[src/rtl/bcd_to_bin_pkg.sv]
// Shared types and constants for the sequential BCD-to-binary converter.
package bcd_to_bin_pkg;

    typedef enum logic [1:0] {
        IDLE  = 2'd0,
        SHIFT = 2'd1,
        DONE  = 2'd2
    } state_t;

    localparam logic [3:0] DIGIT_ADJ_TH  = 4'd8;
    localparam logic [3:0] DIGIT_ADJ_SUB = 4'd3;
    localparam logic [3:0] DIGIT_MAX     = 4'd9;

    // Smallest w with 2^w >= 10^n; doubles as the number of shift cycles.
    function automatic int bin_width(input int n);
        longint p;
        p = 1;
        for (int i = 0; i < n; i++) p = p * 10;
        for (int w = 0; w < 32; w++) begin
            if ((longint'(1) << w) >= p) return w;
        end
        return 32;
    endfunction

endpackage

[src/rtl/bcd_to_bin_seq_if.sv]
// Start/result bundle between the BCD source, the converter and the binary consumer.
interface bcd_to_bin_seq_if #(
    parameter int N_DIGITS = 2
);
    import bcd_to_bin_pkg::*;

    localparam int BIN_W = bin_width(N_DIGITS);

    logic [4*N_DIGITS-1:0] in_BCD;
    logic                  in_INIT;
    logic [BIN_W-1:0]      out_BIN;
    logic                  out_BUSY;
    logic                  out_DONE;
    logic                  out_ERR;

    modport master (
        output in_BCD, in_INIT,
        input  out_BIN, out_BUSY, out_DONE, out_ERR
    );

    modport slave (
        input  in_BCD, in_INIT,
        output out_BIN, out_BUSY, out_DONE, out_ERR
    );

endinterface

[src/rtl/bcd_to_bin_seq_digit_adj.sv]
// Per-digit correction after a right shift: subtract 3 from any digit >= 8.
// Purely combinational, zero latency, no flow control.
module bcd_digit_adj
    import bcd_to_bin_pkg::*;
(
    input  logic [3:0] i_digit,
    output logic [3:0] o_digit
);

    assign o_digit = (i_digit >= DIGIT_ADJ_TH) ? (i_digit - DIGIT_ADJ_SUB) : i_digit;

endmodule

[src/rtl/bcd_to_bin_seq.sv]
// N-digit BCD-to-binary converter by reverse double-dabble, one conversion in flight.
// Result in out_DONE cycle BIN_W edges after accept (invalid input: next cycle); in_INIT ignored while busy.
module bcd_to_bin_seq
    import bcd_to_bin_pkg::*;
#(
    parameter int N_DIGITS = 2
) (
    input  logic              clk,
    input  logic              rst,
    bcd_to_bin_seq_if.slave   bus
);

    localparam int BIN_W = bin_width(N_DIGITS);
    localparam int BCD_W = 4 * N_DIGITS;
    localparam int CNT_W = $clog2(BIN_W + 1);
    localparam logic [CNT_W-1:0] LAST_CNT = CNT_W'(BIN_W - 1);

    state_t             r_state;
    state_t             w_state_nxt;
    logic [BCD_W-1:0]   r_bcd;
    logic [BCD_W-1:0]   w_bcd_nxt;
    logic [BIN_W-1:0]   r_bin;
    logic [BIN_W-1:0]   w_bin_nxt;
    logic [CNT_W-1:0]   r_cnt;
    logic [CNT_W-1:0]   w_cnt_nxt;
    logic [BIN_W-1:0]   r_out_bin;
    logic [BIN_W-1:0]   w_out_bin_nxt;
    logic               r_err;
    logic               w_err_nxt;

    logic [BCD_W+BIN_W-1:0] w_shift;
    logic [BCD_W-1:0]       w_bcd_adj;
    logic                   w_in_bad;

    // The bcd LSB falls into the bin MSB; the vacated bcd MSB fills with zero.
    assign w_shift = {r_bcd, r_bin} >> 1;

    for (genvar g = 0; g < N_DIGITS; g++) begin : g_adj
        bcd_digit_adj u_adj (
            .i_digit (w_shift[BIN_W + 4*g +: 4]),
            .o_digit (w_bcd_adj[4*g +: 4])
        );
    end

    always_comb begin
        w_in_bad = 1'b0;
        for (int i = 0; i < N_DIGITS; i++) begin
            if (bus.in_BCD[4*i +: 4] > DIGIT_MAX) w_in_bad = 1'b1;
        end
    end

    always_comb begin
        w_state_nxt   = r_state;
        w_bcd_nxt     = r_bcd;
        w_bin_nxt     = r_bin;
        w_cnt_nxt     = r_cnt;
        w_out_bin_nxt = r_out_bin;
        w_err_nxt     = r_err;
        case (r_state)
            IDLE: begin
                if (bus.in_INIT) begin
                    w_err_nxt     = w_in_bad;
                    w_out_bin_nxt = '0;
                    w_bin_nxt     = '0;
                    w_cnt_nxt     = '0;
                    if (w_in_bad) begin
                        w_state_nxt = DONE;
                    end else begin
                        w_bcd_nxt   = bus.in_BCD;
                        w_state_nxt = SHIFT;
                    end
                end
            end
            SHIFT: begin
                w_bcd_nxt = w_bcd_adj;
                w_bin_nxt = w_shift[BIN_W-1:0];
                w_cnt_nxt = r_cnt + 1'b1;
                if (r_cnt == LAST_CNT) begin
                    w_out_bin_nxt = w_shift[BIN_W-1:0];
                    w_state_nxt   = DONE;
                end
            end
            DONE:    w_state_nxt = IDLE;
            default: w_state_nxt = IDLE;
        endcase
    end

    always_ff @(posedge clk or posedge rst) begin
        if (rst) begin
            r_state   <= IDLE;
            r_bcd     <= '0;
            r_bin     <= '0;
            r_cnt     <= '0;
            r_out_bin <= '0;
            r_err     <= 1'b0;
        end else begin
            r_state   <= w_state_nxt;
            r_bcd     <= w_bcd_nxt;
            r_bin     <= w_bin_nxt;
            r_cnt     <= w_cnt_nxt;
            r_out_bin <= w_out_bin_nxt;
            r_err     <= w_err_nxt;
        end
    end

    assign bus.out_BIN  = r_out_bin;
    assign bus.out_BUSY = (r_state != IDLE);
    assign bus.out_DONE = (r_state == DONE);
    assign bus.out_ERR  = r_err;

endmodule

[src/flat_wrapper.sv]
// flat-port wrapper written by rule: the top's interface ports become plain ports
module bcd_to_bin_seq_flat import bcd_to_bin_pkg::*;
#(
    parameter int N_DIGITS = 2
)
  (clk, rst, bus_in_BCD, bus_in_INIT, bus_out_BIN, bus_out_BUSY, bus_out_DONE, bus_out_ERR);
  bcd_to_bin_seq_if #(.N_DIGITS(N_DIGITS)) bus_i ();
  input  logic clk;
  input  logic rst;
  input wire logic [$bits(bus_i.in_BCD)-1:0] bus_in_BCD;
  input wire logic [$bits(bus_i.in_INIT)-1:0] bus_in_INIT;
  output wire logic [$bits(bus_i.out_BIN)-1:0] bus_out_BIN;
  output wire logic [$bits(bus_i.out_BUSY)-1:0] bus_out_BUSY;
  output wire logic [$bits(bus_i.out_DONE)-1:0] bus_out_DONE;
  output wire logic [$bits(bus_i.out_ERR)-1:0] bus_out_ERR;
  assign bus_i.in_BCD = bus_in_BCD;
  assign bus_i.in_INIT = bus_in_INIT;
  assign bus_out_BIN = bus_i.out_BIN;
  assign bus_out_BUSY = bus_i.out_BUSY;
  assign bus_out_DONE = bus_i.out_DONE;
  assign bus_out_ERR = bus_i.out_ERR;
  bcd_to_bin_seq #(.N_DIGITS(N_DIGITS)) u_core (.clk(clk), .rst(rst), .bus(bus_i));
endmodule
[config.mk]
export PLATFORM = ihp-sg13g2
export DESIGN_NAME = bcd_to_bin_seq_flat
export DESIGN_NICKNAME = d
export VERILOG_FILES = /design/src/rtl/bcd_to_bin_pkg.sv /design/src/rtl/bcd_to_bin_seq_if.sv /design/src/rtl/bcd_to_bin_seq_digit_adj.sv /design/src/rtl/bcd_to_bin_seq.sv /design/src/flat_wrapper.sv
export SDC_FILE = /design/constraint.sdc
export NUM_CORES = 1
export LEC_CHECK = 0
export BUFFER_PORTS_ARGS = -buffer_cell sg13g2_buf_2
export CORE_MARGIN = 30
export CORE_UTILIZATION = 63
export CTS_BUF_LIST = sg13g2_buf_4 sg13g2_buf_8
export DETAILED_ROUTE_END_ITERATION = 16
export GPL_ROUTABILITY_DRIVEN = 0
export PLACE_DENSITY = 0.95
export SYNTH_ARGS = -nofsm -noshare
export SYNTH_HDL_FRONTEND = slang
export SYNTH_SLANG_ARGS = --single-unit
[constraint.sdc]
create_clock -name clk -period 1.4 [get_ports clk]
set_input_delay 0.28 -clock clk [delete_from_list [all_inputs] [get_ports clk]]
set_output_delay 0.28 -clock clk [all_outputs]
set_load 0.005 [all_outputs]
### Word-level counts from Yosys, hierarchy flattened

Index checks and enable logic that the tools add are counted.

* flip-flop bits (word level): 28
* output and inout port bits: 10
* word-level logic and storage cells: 44
* bits of input ports: 11

* order comparisons: 4
* equal/unequal tests: 6
* reduce and logical (&&, ||, !) cells: 8
* mux-type cells: 17
* add/subtract/negate cells: 3

Operators by type and width (number)
* 7-bit case mux with 2 select lines: 2
* 8-bit 2-to-1 mux: 2
* 8-bit case mux with 2 select lines: 1
* 7-bit 2-to-1 mux: 2
* 4-bit > comparator, second input constant: 2
* 4-bit 2-to-1 mux: 2
* 2-bit 2-to-1 mux: 3
* 3-bit case mux with 2 select lines: 1
* 2-bit AND reduction: 3
* 3-bit AND reduction: 2
* 3-bit by 4-bit >= comparator with 1-bit output, second input constant: 1
* 4-bit >= comparator, second input constant: 1
* 2-bit != test, second input constant: 2
* 2-bit case mux with 2 select lines: 1
* 2-bit nonzero test: 2
* 3-bit by 2-bit subtractor with 4-bit output, second input constant: 1
* 4-bit by 2-bit subtractor with 4-bit output, second input constant: 1
* 3-bit by 1-bit adder with 3-bit output, second input constant: 1
* 3-bit == test, second input constant: 1
* 3-bit 2-to-1 mux: 1
* 2-bit by 1-bit == test with 1-bit output, second input constant: 1
* 2-bit == test, second input constant: 1
* 2-bit logical NOT: 1
* 1-bit 2-to-1 mux: 2
* 2-bit by 1-bit != test with 1-bit output, second input constant: 1

### Depth between registers and ports, before layout

Gate-level depths: netlist of run 1.

* depth after elaboration: 6
* depth in mapped cells: 6
* gate-level depth less buffers: 4

### Modules after synthesis

From an unflattened synthesis of run 1, not the netlist that was laid out.

* cells, all modules: 146
* area, all modules: 2449.2 um^2

By module, submodules not included
* bcd_to_bin_seq: sequential area each 1322.7 um^2, instances 1, cells an instance 130, area an instance 2264.1 um^2
* bcd_digit_adj: sequential area each 0.0 um^2, instances 2, cells an instance 8, area an instance 92.5 um^2

### Worst setup path after synthesis of run 1

OpenSTA, ideal clock, no wires.

* kind: input to register
* start point: input port bus_in_BCD[6]
* end point: register u_core.r_bcd[3]
* setup slack: 0.429 ns
* stages: 5
* data arrival time: 0.851 ns
* library setup time: 0.120 ns
* path through: o21ai_1 nand3_1 buf_4 or4_2 nand3_1

* cells in the longest elaborated chain, start to end: 4

RTL lines
* start: declaration: RTL line flat_wrapper.sv:10 `input wire logic [$bits(bus_i.in_BCD)-1:0] bus_in_BCD;`
* 4-bit > comparator: RTL line bcd_to_bin_seq.sv:48 `if (bus.in_BCD[4*i +: 4] > DIGIT_MAX) w_in_bad = 1'b1;`
* 1-bit 2-to-1 mux: RTL line bcd_to_bin_seq.sv:48
* 2-bit != test (no source line)
* 3-bit AND reduction (no source line)
* end signal: assignment: RTL line bcd_to_bin_seq.sv:98 `r_bcd <= w_bcd_nxt;`
* end: declaration: RTL line bcd_to_bin_seq.sv:20 `logic [BCD_W-1:0] r_bcd;`

Every way passes these cells.
A chain may end at the register's enable or synchronous reset.

### Worst setup path after layout of run 1

* start point: register u_core.r_state[1]
* end point: output port bus_out_BUSY

* cells in the longest elaborated chain, start to end: 1

RTL lines
* start: declaration: RTL line bcd_to_bin_seq.sv:18 `state_t r_state;`
* start signal: assignment: RTL line bcd_to_bin_seq.sv:97 `r_state <= w_state_nxt;`
* 2-bit nonzero test: RTL line bcd_to_bin_seq.sv:107 `assign bus.out_BUSY = (r_state != IDLE);`
* end: declaration: RTL line flat_wrapper.sv:13 `output wire logic [$bits(bus_i.out_BUSY)-1:0] bus_out_BUSY;`

Every way passes these cells.

==> flow_metrics.tcl, run 1 <==
set metrics [dict create \
    hold_viol_final 0 \
    cts_tree "built" \
    antenna_found_initial 0 \
    synth.most_common_cell "dfrbpq_1" \
    skew_ps 6.29 \
    clk_path_buf_depth 2 \
    cts_resized 0 \
    drt_iter0_markers 162 \
    clock-sinks 27 \
    fin_crit_ps 1170 \
    cts_buffers 5 \
    ys_warn_count 1 \
    path_clk_slew_ps 50 \
    tightestPinTransition_ps 382 \
    setup_tns_ps 0 \
    worstPathMaxFanout 7 \
    synth-main-ff-cell "dfrbpq_1" \
    drt-total-wl_mm 4.75 \
    holdCritStartpoint "u_core.bus.out_BIN[5]$_DFFE_PP0P_" \
    areaGrowthSynthToFinish_pct 8.57 \
    final_util_pct 73.2 \
    synth.area.top_cells "dfrbpq_1, nand3_1, a22oi_1, a21o_1, mux2_1" \
    start_kind "flop" \
    worstPathRequired_ps 1120 \
    synth-seq-area-share_pct 51.2 \
    worstHoldPathType "flop to flop" \
    synth_fp_nets 160 \
    cap_viol_max_count 0 \
    drive_gt1_share_pct 19.9 \
    drv_slew 0 \
    coreArea_um2 3830 \
    placementRows 16 \
    die_x_um 124 \
    synth_top_area_share_pct 51.2 \
    min_period_over_period_pct 83.8 \
    post_cts.repair.setup_buffers 0 \
    grt_start_max_net_pins 9 \
    path_class "flop to output pin" \
    die_h_um 124 \
    syn_area_per_cell_um2 17.3 \
    insertion_delay_ps 210 \
    ant_nets 0 \
    synthTopCellsByCount "dfrbpq_1, nand3_1, inv_1" \
    cts.hold.buffers_added 0 \
    status "finished clean" \
    synth.distinct_cells 31 \
    hpwlAfterDp_mm 3.76 \
    io_pins 21 \
    p_total_mw 2.43 \
    netlist_instances 149 \
    arrival_ps 890 \
    nNetsFinal 193 \
    setup_viol 0 \
    place_inst 175 \
    port_buffers 20 \
    worstRegToRegCells 4 \
    dr.pass1.iters 4 \
    grt_usage_pct 4.25 \
    leakagePower_nw 83.0 \
    place_area_um2 2730 \
    first_global_vias 1144 \
    antenna_cells 0 \
    drv_fanout 0 \
    rsz0062_at_grt "no" \
    vias 1205 \
    drc 0 \
    routedWlPerCell_um 26.2 \
    holdPathStages 1 \
    overflow 0 \
    yosysTopAreaCell "dfrbpq_1" \
    fin_cells 181 \
    ir_drop_uv 4800 \
    power_density_nw_per_um2 867 \
    dieArea_um2 15400 \
    slew_headroom_pct 84.8 \
    stdcell_area_um2 2810 \
    via_per_inst 6.66 \
    cts-root-buf "buf_4" \
    taps 0 \
    ys_ff_latch 27 \
    syn-cell-area_um2 2580 \
    fmax_mhz 853 \
    cp-startpoint "u_core.r_state[1]$_DFFE_PP0P_" \
    grt_pass1_wl_mm 7.40 \
    r2r-start "u_core.r_cnt[1]$_DFFE_PP0P_" \
    n_fill_cell 164 \
    h-tree-depth 2 \
    initial_utilization_pct 67.4 \
    end_kind "output pin" \
]
-- worst max-delay path, stage by stage (launching register included) --
cell	delay, ps
dfrbpq_1	250
inv_2	90
buf_1	130
nand2_1	110
buf_2	110
-- placed cells by master (no fill, tap or decap) --
| cell | n |
|---|---|
| nor3_1 | 2 |
| nand2_1 | 9 |
| nand2b_1 | 2 |
| nor4_2 | 1 |
| inv_1 | 15 |
| a221oi_1 | 1 |
| o21ai_1 | 8 |
| xor2_1 | 1 |
| dfrbpq_1 | 27 |
| nand3b_1 | 1 |
| a21o_1 | 10 |
| nor2_2 | 1 |
| nor3_2 | 1 |
| a22oi_1 | 12 |
| buf_4 | 5 |
| buf_1 | 15 |
| or2_2 | 3 |
| or3_2 | 2 |
| inv_2 | 2 |
| and2_1 | 8 |
| nor2_1 | 5 |
| or4_2 | 1 |
| mux2_1 | 5 |
| nand3_1 | 17 |
| nand4_1 | 3 |
| or2_1 | 1 |
| a21oi_1 | 1 |
| buf_2 | 20 |
| nor2b_1 | 2 |
-- cells by family after synthesis --
kind of cell | synth area share, %
compound gates | 13.7
xor+xnor | 0.562
buf+inv | 9.20
flops | 51.2
mux | 3.51
simple gates | 21.8
-- flip-flops by register name (all words and copies together) (netlist names) --
register            flops
u_core.bus.out_BIN      7
u_core.bus.out_ERR      1
u_core.r_bcd            8
u_core.r_bin            6
u_core.r_cnt            3
u_core.r_state          2
-- final timing paths --
check | endpoint | slack [ps]
setup reg to reg | u_core.bus.out_BIN[3]$_DFFE_PP0P_ | 350
hold / removal | u_core.bus.out_BIN[5]$_DFFE_PP0P_ | 310
setup / recovery | bus_out_BUSY | 230
max in group asynchronous | u_core.r_bcd[1]$_DFFE_PP0P_ | 710
hold reg to reg | u_core.bus.out_BIN[5]$_DFFE_PP0P_ | 310
min in group asynchronous | u_core.r_bcd[0]$_DFFE_PP0P_ | 380
-- stage by stage --
stage | hold WS [ps] | worst slack (ps)
3_3_place_gp | 290 | 209
4_1_cts | 314 | 226
3_5_place_dp | 301 | 99.2
5_1_grt | 312 | 150
6_report | 313 | 227
2_1_floorplan | 278 | 429
-- layout make-up --
cell class | count | area, µm² | share of cell area (%)
Clock buffer | 5 | 72.6 | 2.59
Clock inverter | 1 | 5.44 | 0.194
Inverter | 16 | 90.7 | 3.23
Multi-Input combinational cell | 97 | 1020 | 36.5
Sequential cell | 27 | 1320 | 47.2
Timing Repair Buffer | 35 | 290 | 10.3
-- layer usage --
metal / up-vias / track usage (%) / part of all wire (%) / wire length (µm)
Metal4: 0 / 0 / 4.1 / 194
Metal5: - / 0 / 0 / 0
Metal2: 556 / 11.7 / 57 / 2700
Metal1: 602 / - / - / -
Metal3: 47 / 5.96 / 39 / 1850
-- power breakdown --
group	internal (mW)	switching, mW	total [mW]
clock network	0.135	0.171	0.306
registers	1.35	0.145	1.50
logic	0.284	0.343	0.626
total	1.77	0.659	2.43
Note: power is estimated with default switching activity, not from simulation.
==> run 2: changes to the inputs <==
- CORE_UTILIZATION: 63 -> 58
- PLACE_DENSITY: 0.95 -> 0.88
- clock period: 1.4 -> 1.2 ns (I/O delays scaled with it)
==> run 2 against run 1 <==
Cell area up 0.97%. Largest cell class unchanged. Register-to-register slack worse by 180 ps. Critical endpoint unchanged. Sequential share of layout area down 0.45 points. Critical path type unchanged.
==> flow_metrics.tcl, run 2 (synthesis gave the netlist of run 1 again) <==
set metrics [dict create \
    status "finished clean" \
    coreArea_um2 4260 \
    die_x_um 127 \
    nNetsFinal 196 \
    end_kind "output pin" \
    arrival_ps 860 \
    final_cell_mix "dfrbpq_1, buf_2, nand3_1" \
    skew_ps 3.36 \
    cts.hold.buffers_added 0 \
    final_common_cell "dfrbpq_1" \
    tightestPinTransition_ps 248 \
    path_class "flop to output pin" \
    areaGrowthSynthToFinish_pct 9.62 \
    drive_gt1_share_pct 21.2 \
    hpwlAfterDp_mm 3.66 \
    final_util_pct 66.5 \
    placementRows 17 \
    post_cts.repair.setup_buffers 0 \
    setup_tns_ps 0 \
    n_fill_cell 213 \
    h-tree-depth 2 \
    antenna_found_initial 0 \
    via_per_inst 6.24 \
    worstPathRequired_ps 960 \
    largest-register "u_core.r_bcd" \
    worstPathMaxFanout 8 \
    taps 0 \
    path_clk_slew_ps 50 \
    insertion_delay_ps 190 \
    drc 0 \
    hold_viol_final 0 \
    cts_buffers 5 \
    power_density_nw_per_um2 997 \
    dieArea_um2 16100 \
    leakagePower_nw 104 \
    vias 1148 \
    initial_utilization_pct 60.7 \
    setup_viol 0 \
    p_sw_uw 743 \
    combinationalPowerShare_pct 26.0 \
    grt_start_max_net_pins 9 \
    ant_nets 0 \
    seq_power_share_pct 62.2 \
    ir_drop_uv 8730 \
    cts_tree "built" \
    fmax_mhz 907 \
    cap_viol_max_count 0 \
    cts-root-buf "buf_4" \
    p_clk_share_pct 11.7 \
    routedWlPerCell_um 24.7 \
    start_kind "flop" \
    min_period_over_period_pct 91.9 \
    worstHoldPathType "flop to flop" \
    port_buffers 20 \
    clk_path_buf_depth 2 \
    first_global_vias 1119 \
    slew_headroom_pct 90.1 \
    intPower_mw 2.08 \
    rsz0062_at_grt "no" \
    clock-sinks 27 \
    fin_crit_ps 1100 \
    antenna_cells 0 \
    die_h_um 127 \
    swShare_pct 26.3 \
    grt_pass1_wl_mm 7.26 \
    drv_fanout 0 \
    io_pins 21 \
    largest_reg_flops 8 \
    dr.pass1.iters 4 \
    drt_iter0_markers 90 \
    drv_slew 0 \
    grt_usage_pct 3.98 \
    overflow 0 \
    drt-total-wl_mm 4.54 \
]
-- run 2: cell types whose count changed in the layout (fill, tap and decap cells not counted), sizes merged --
cell  delta
buf      +3
-- run 2: worst paths after layout --
path                                                   start                                end  slack (ps)  cells past startpoint
max reg2reg                    u_core.r_state[1]$_DFFE_PP0P_        u_core.r_bcd[2]$_DFFE_PP0P_         170                      5
max in group asynchronous                                rst        u_core.r_bin[5]$_DFFE_PP0P_         540                      3
min reg2reg                u_core.bus.out_BIN[5]$_DFFE_PP0P_  u_core.bus.out_BIN[5]$_DFFE_PP0P_         310                      1
min in group asynchronous                                rst        u_core.r_bin[1]$_DFFE_PP0P_         370                      2
max                            u_core.r_state[1]$_DFFE_PP0P_                       bus_out_BUSY         100                      4
min                        u_core.bus.out_BIN[5]$_DFFE_PP0P_  u_core.bus.out_BIN[5]$_DFFE_PP0P_         310                      1
-- run 2: per-stage QoR --
step	total power [mW]	hold slack (ps)	setup slack (ps)	cells	area, µm²
3_3_place_gp	2.44	293	118	178	2750
5_1_grt	2.96	322	4.85	184	2830
6_report	2.82	309	97.2	184	2830
4_1_cts	2.83	310	54.4	184	2830
3_5_place_dp	2.50	301	66.4	178	2750
2_1_floorplan	2.31	278	269	149	2580
-- run 2: worst max-delay path, cell delays in order (launching register included) --
cell and delay [ps]:
dfrbpq_1 240, inv_2 50, buf_1 170, nand2_1 120, buf_2 100
-- run 2: timing repair --
item / CTS / global route
endpoints found under the setup margin: 0 / 1
endpoints found under the hold margin: 0 / 0
resized for setup: 0 / 1
-- run 2: per-layer routing --
layer | up-vias | global-route usage (%) | wire length [µm]
Metal5 | - | 0 | 0
Metal4 | 0 | 0 | 144
Metal3 | 31 | 5.99 | 1930
Metal2 | 509 | 10.4 | 2460
Metal1 | 608 | - | -
-- run 2: final cells by class --
cell class	instances	area (µm²)	share of cell area (%)
timing repair buffer	38	318	11.2
inverter	16	90.7	3.20
clock inverter	1	5.44	0.192
multi-input combinational	97	1020	36.1
clock buffer	5	72.6	2.56
sequential	27	1320	46.7
-- run 2: power by group through the flow --
stage | clock network (mW) | registers (mW) | logic (mW)
final | 0.331 | 1.76 | 0.735
after global placement | 0 | 1.76 | 0.684
after CTS | 0.341 | 1.76 | 0.735
after detailed placement | 0 | 1.77 | 0.731
after global routing | 0.362 | 1.78 | 0.813
after floorplan | 0 | 1.71 | 0.600
==> run 3: changes to the inputs <==
- PLACE_DENSITY: 0.88 -> 0.82
==> run 3 against run 2 <==
Worst setup slack got worse by 4.5 ps. Register-to-register slack barely moved. Cell count did not move. Clock power barely moved.
==> flow_metrics.tcl, run 3 (synthesis gave the netlist of run 1 again) <==
set metrics [dict create \
    rsz0062_at_grt "no" \
    cap_viol_max_count 0 \
    insertion_delay_ps 190 \
    initial_utilization_pct 60.7 \
    drv_fanout 0 \
    overflow 0 \
    largest-register "u_core.r_bcd" \
    clock-sinks 27 \
    hold_viol_final 0 \
    drt_iter0_markers 75 \
    via_per_inst 6.42 \
    ir_drop_uv 9000 \
    p_sw_uw 742 \
    fin_crit_ps 1110 \
    clk_path_buf_depth 2 \
    combinationalPowerShare_pct 25.8 \
    nNetsFinal 196 \
    areaGrowthSynthToFinish_pct 9.62 \
    ant_nets 0 \
    drv_slew 0 \
    worstHoldPathType "input pin to flop" \
    start_kind "flop" \
    first_global_vias 1184 \
    intPower_mw 2.08 \
    final_cell_mix "dfrbpq_1, buf_2, nand3_1" \
    worstPathRequired_ps 960 \
    drc 0 \
    arrival_ps 870 \
    hpwlAfterDp_mm 3.76 \
    min_period_over_period_pct 92.3 \
    setup_viol 0 \
    worstPathMaxFanout 7 \
    swShare_pct 26.3 \
    fin_cells 184 \
    cts.hold.buffers_added 0 \
    skew_ps 4.32 \
    slew_headroom_pct 91.5 \
    power_density_nw_per_um2 995 \
    path_clk_slew_ps 50 \
    routedWlPerCell_um 25.0 \
    grt_pass1_wl_mm 7.21 \
    tightestPinTransition_ps 213 \
    antenna_found_initial 0 \
    coreArea_um2 4260 \
    stdcell_area_um2 2830 \
    cts-root-buf "buf_4" \
    p_clk_share_pct 11.9 \
    largest_reg_flops 8 \
    grt_usage_pct 4.03 \
    status "finished clean" \
    end_kind "output pin" \
    h-tree-depth 2 \
    place_inst 178 \
    drt-total-wl_mm 4.60 \
    dr.pass1.iters 4 \
    io_pins 21 \
    fmax_mhz 903 \
    place_area_um2 2750 \
    port_buffers 20 \
    path_class "flop to output pin" \
    vias 1182 \
    die_h_um 127 \
    placementRows 17 \
    seq_power_share_pct 62.4 \
    drive_gt1_share_pct 21.2 \
    die_x_um 127 \
    leakagePower_nw 102 \
    grt_start_max_net_pins 9 \
    final_common_cell "dfrbpq_1" \
    cts_buffers 5 \
    antenna_cells 0 \
    cts_tree "built" \
    dieArea_um2 16100 \
    taps 0 \
]
==> run 3: layout make-up <==
cell class	count	area, µm²
Fill cell	223	1420
Sequential cell	27	1320
Multi-Input combinational cell	97	1020
Timing Repair Buffer	38	316
Inverter	16	90.7
Clock buffer	5	72.6
Clock inverter	1	5.44
==> run 3: final timing paths <==
check,from,to,slack (ps),cells past startpoint
setup / recovery,u_core.r_state[1]$_DFFE_PP0P_,bus_out_BUSY,90,4
hold / removal,bus_in_BCD[7],u_core.r_bcd[7]$_DFFE_PP0P_,280,4
hold reg to reg,u_core.bus.out_BIN[6]$_DFFE_PP0P_,u_core.bus.out_BIN[6]$_DFFE_PP0P_,310,1
setup reg to reg,u_core.r_cnt[1]$_DFFE_PP0P_,u_core.bus.out_BIN[3]$_DFFE_PP0P_,170,4
max in group asynchronous,rst,u_core.bus.out_BIN[5]$_DFFE_PP0P_,530,3
min in group asynchronous,rst,u_core.r_state[1]$_DFFE_PP0P_,380,2
==> run 3: metrics by stage <==
stage / power [mW] / setup TNS (ps) / hold slack (ps) / util [%] / setup WS (ps)
2_1_floorplan: 2.31 / 0 / 278 / - / 269
3_3_place_gp: 2.45 / 0 / 288 / 64.7 / 114
3_5_place_dp: 2.50 / -0.687 / 301 / 64.7 / -0.687
4_1_cts: 2.83 / 0 / 280 / 66.5 / 73.4
5_1_grt: 2.97 / 0 / 275 / 66.5 / 13.8
6_report: 2.82 / 0 / 285 / 66.5 / 92.7
==> run 3: timing repair <==
action / CTS / global route
setup endpoints to repair: 0 / 1
hold endpoints to repair: 0 / 0
setup buffers: 0 / 0
gates resized for setup: 0 / 1
==> run 3: critical path: stages (launching register included) <==
cell	delay (ps)
dfrbpq_1	250
inv_2	100
buf_1	120
nand2_1	100
buf_2	100
==> run 3: per-layer routing <==
layer	vias up	global-route usage (%)	routed length (µm)	part of all wire, %
Metal2	525	10.3	2370	52
Metal1	604	-	-	-
Metal5	-	0	39	0.85
Metal4	2	0	255	5.5
Metal3	51	6.28	1940	42
==> run 3: power by group through the flow <==
stage	combinational (mW)	clock [mW]	sequential [mW]
detailed placement	0.727	0	1.77
global route	0.806	0.377	1.78
global placement	0.689	0	1.76
finish	0.726	0.334	1.76
floorplan	0.600	0	1.71
CTS	0.734	0.346	1.75
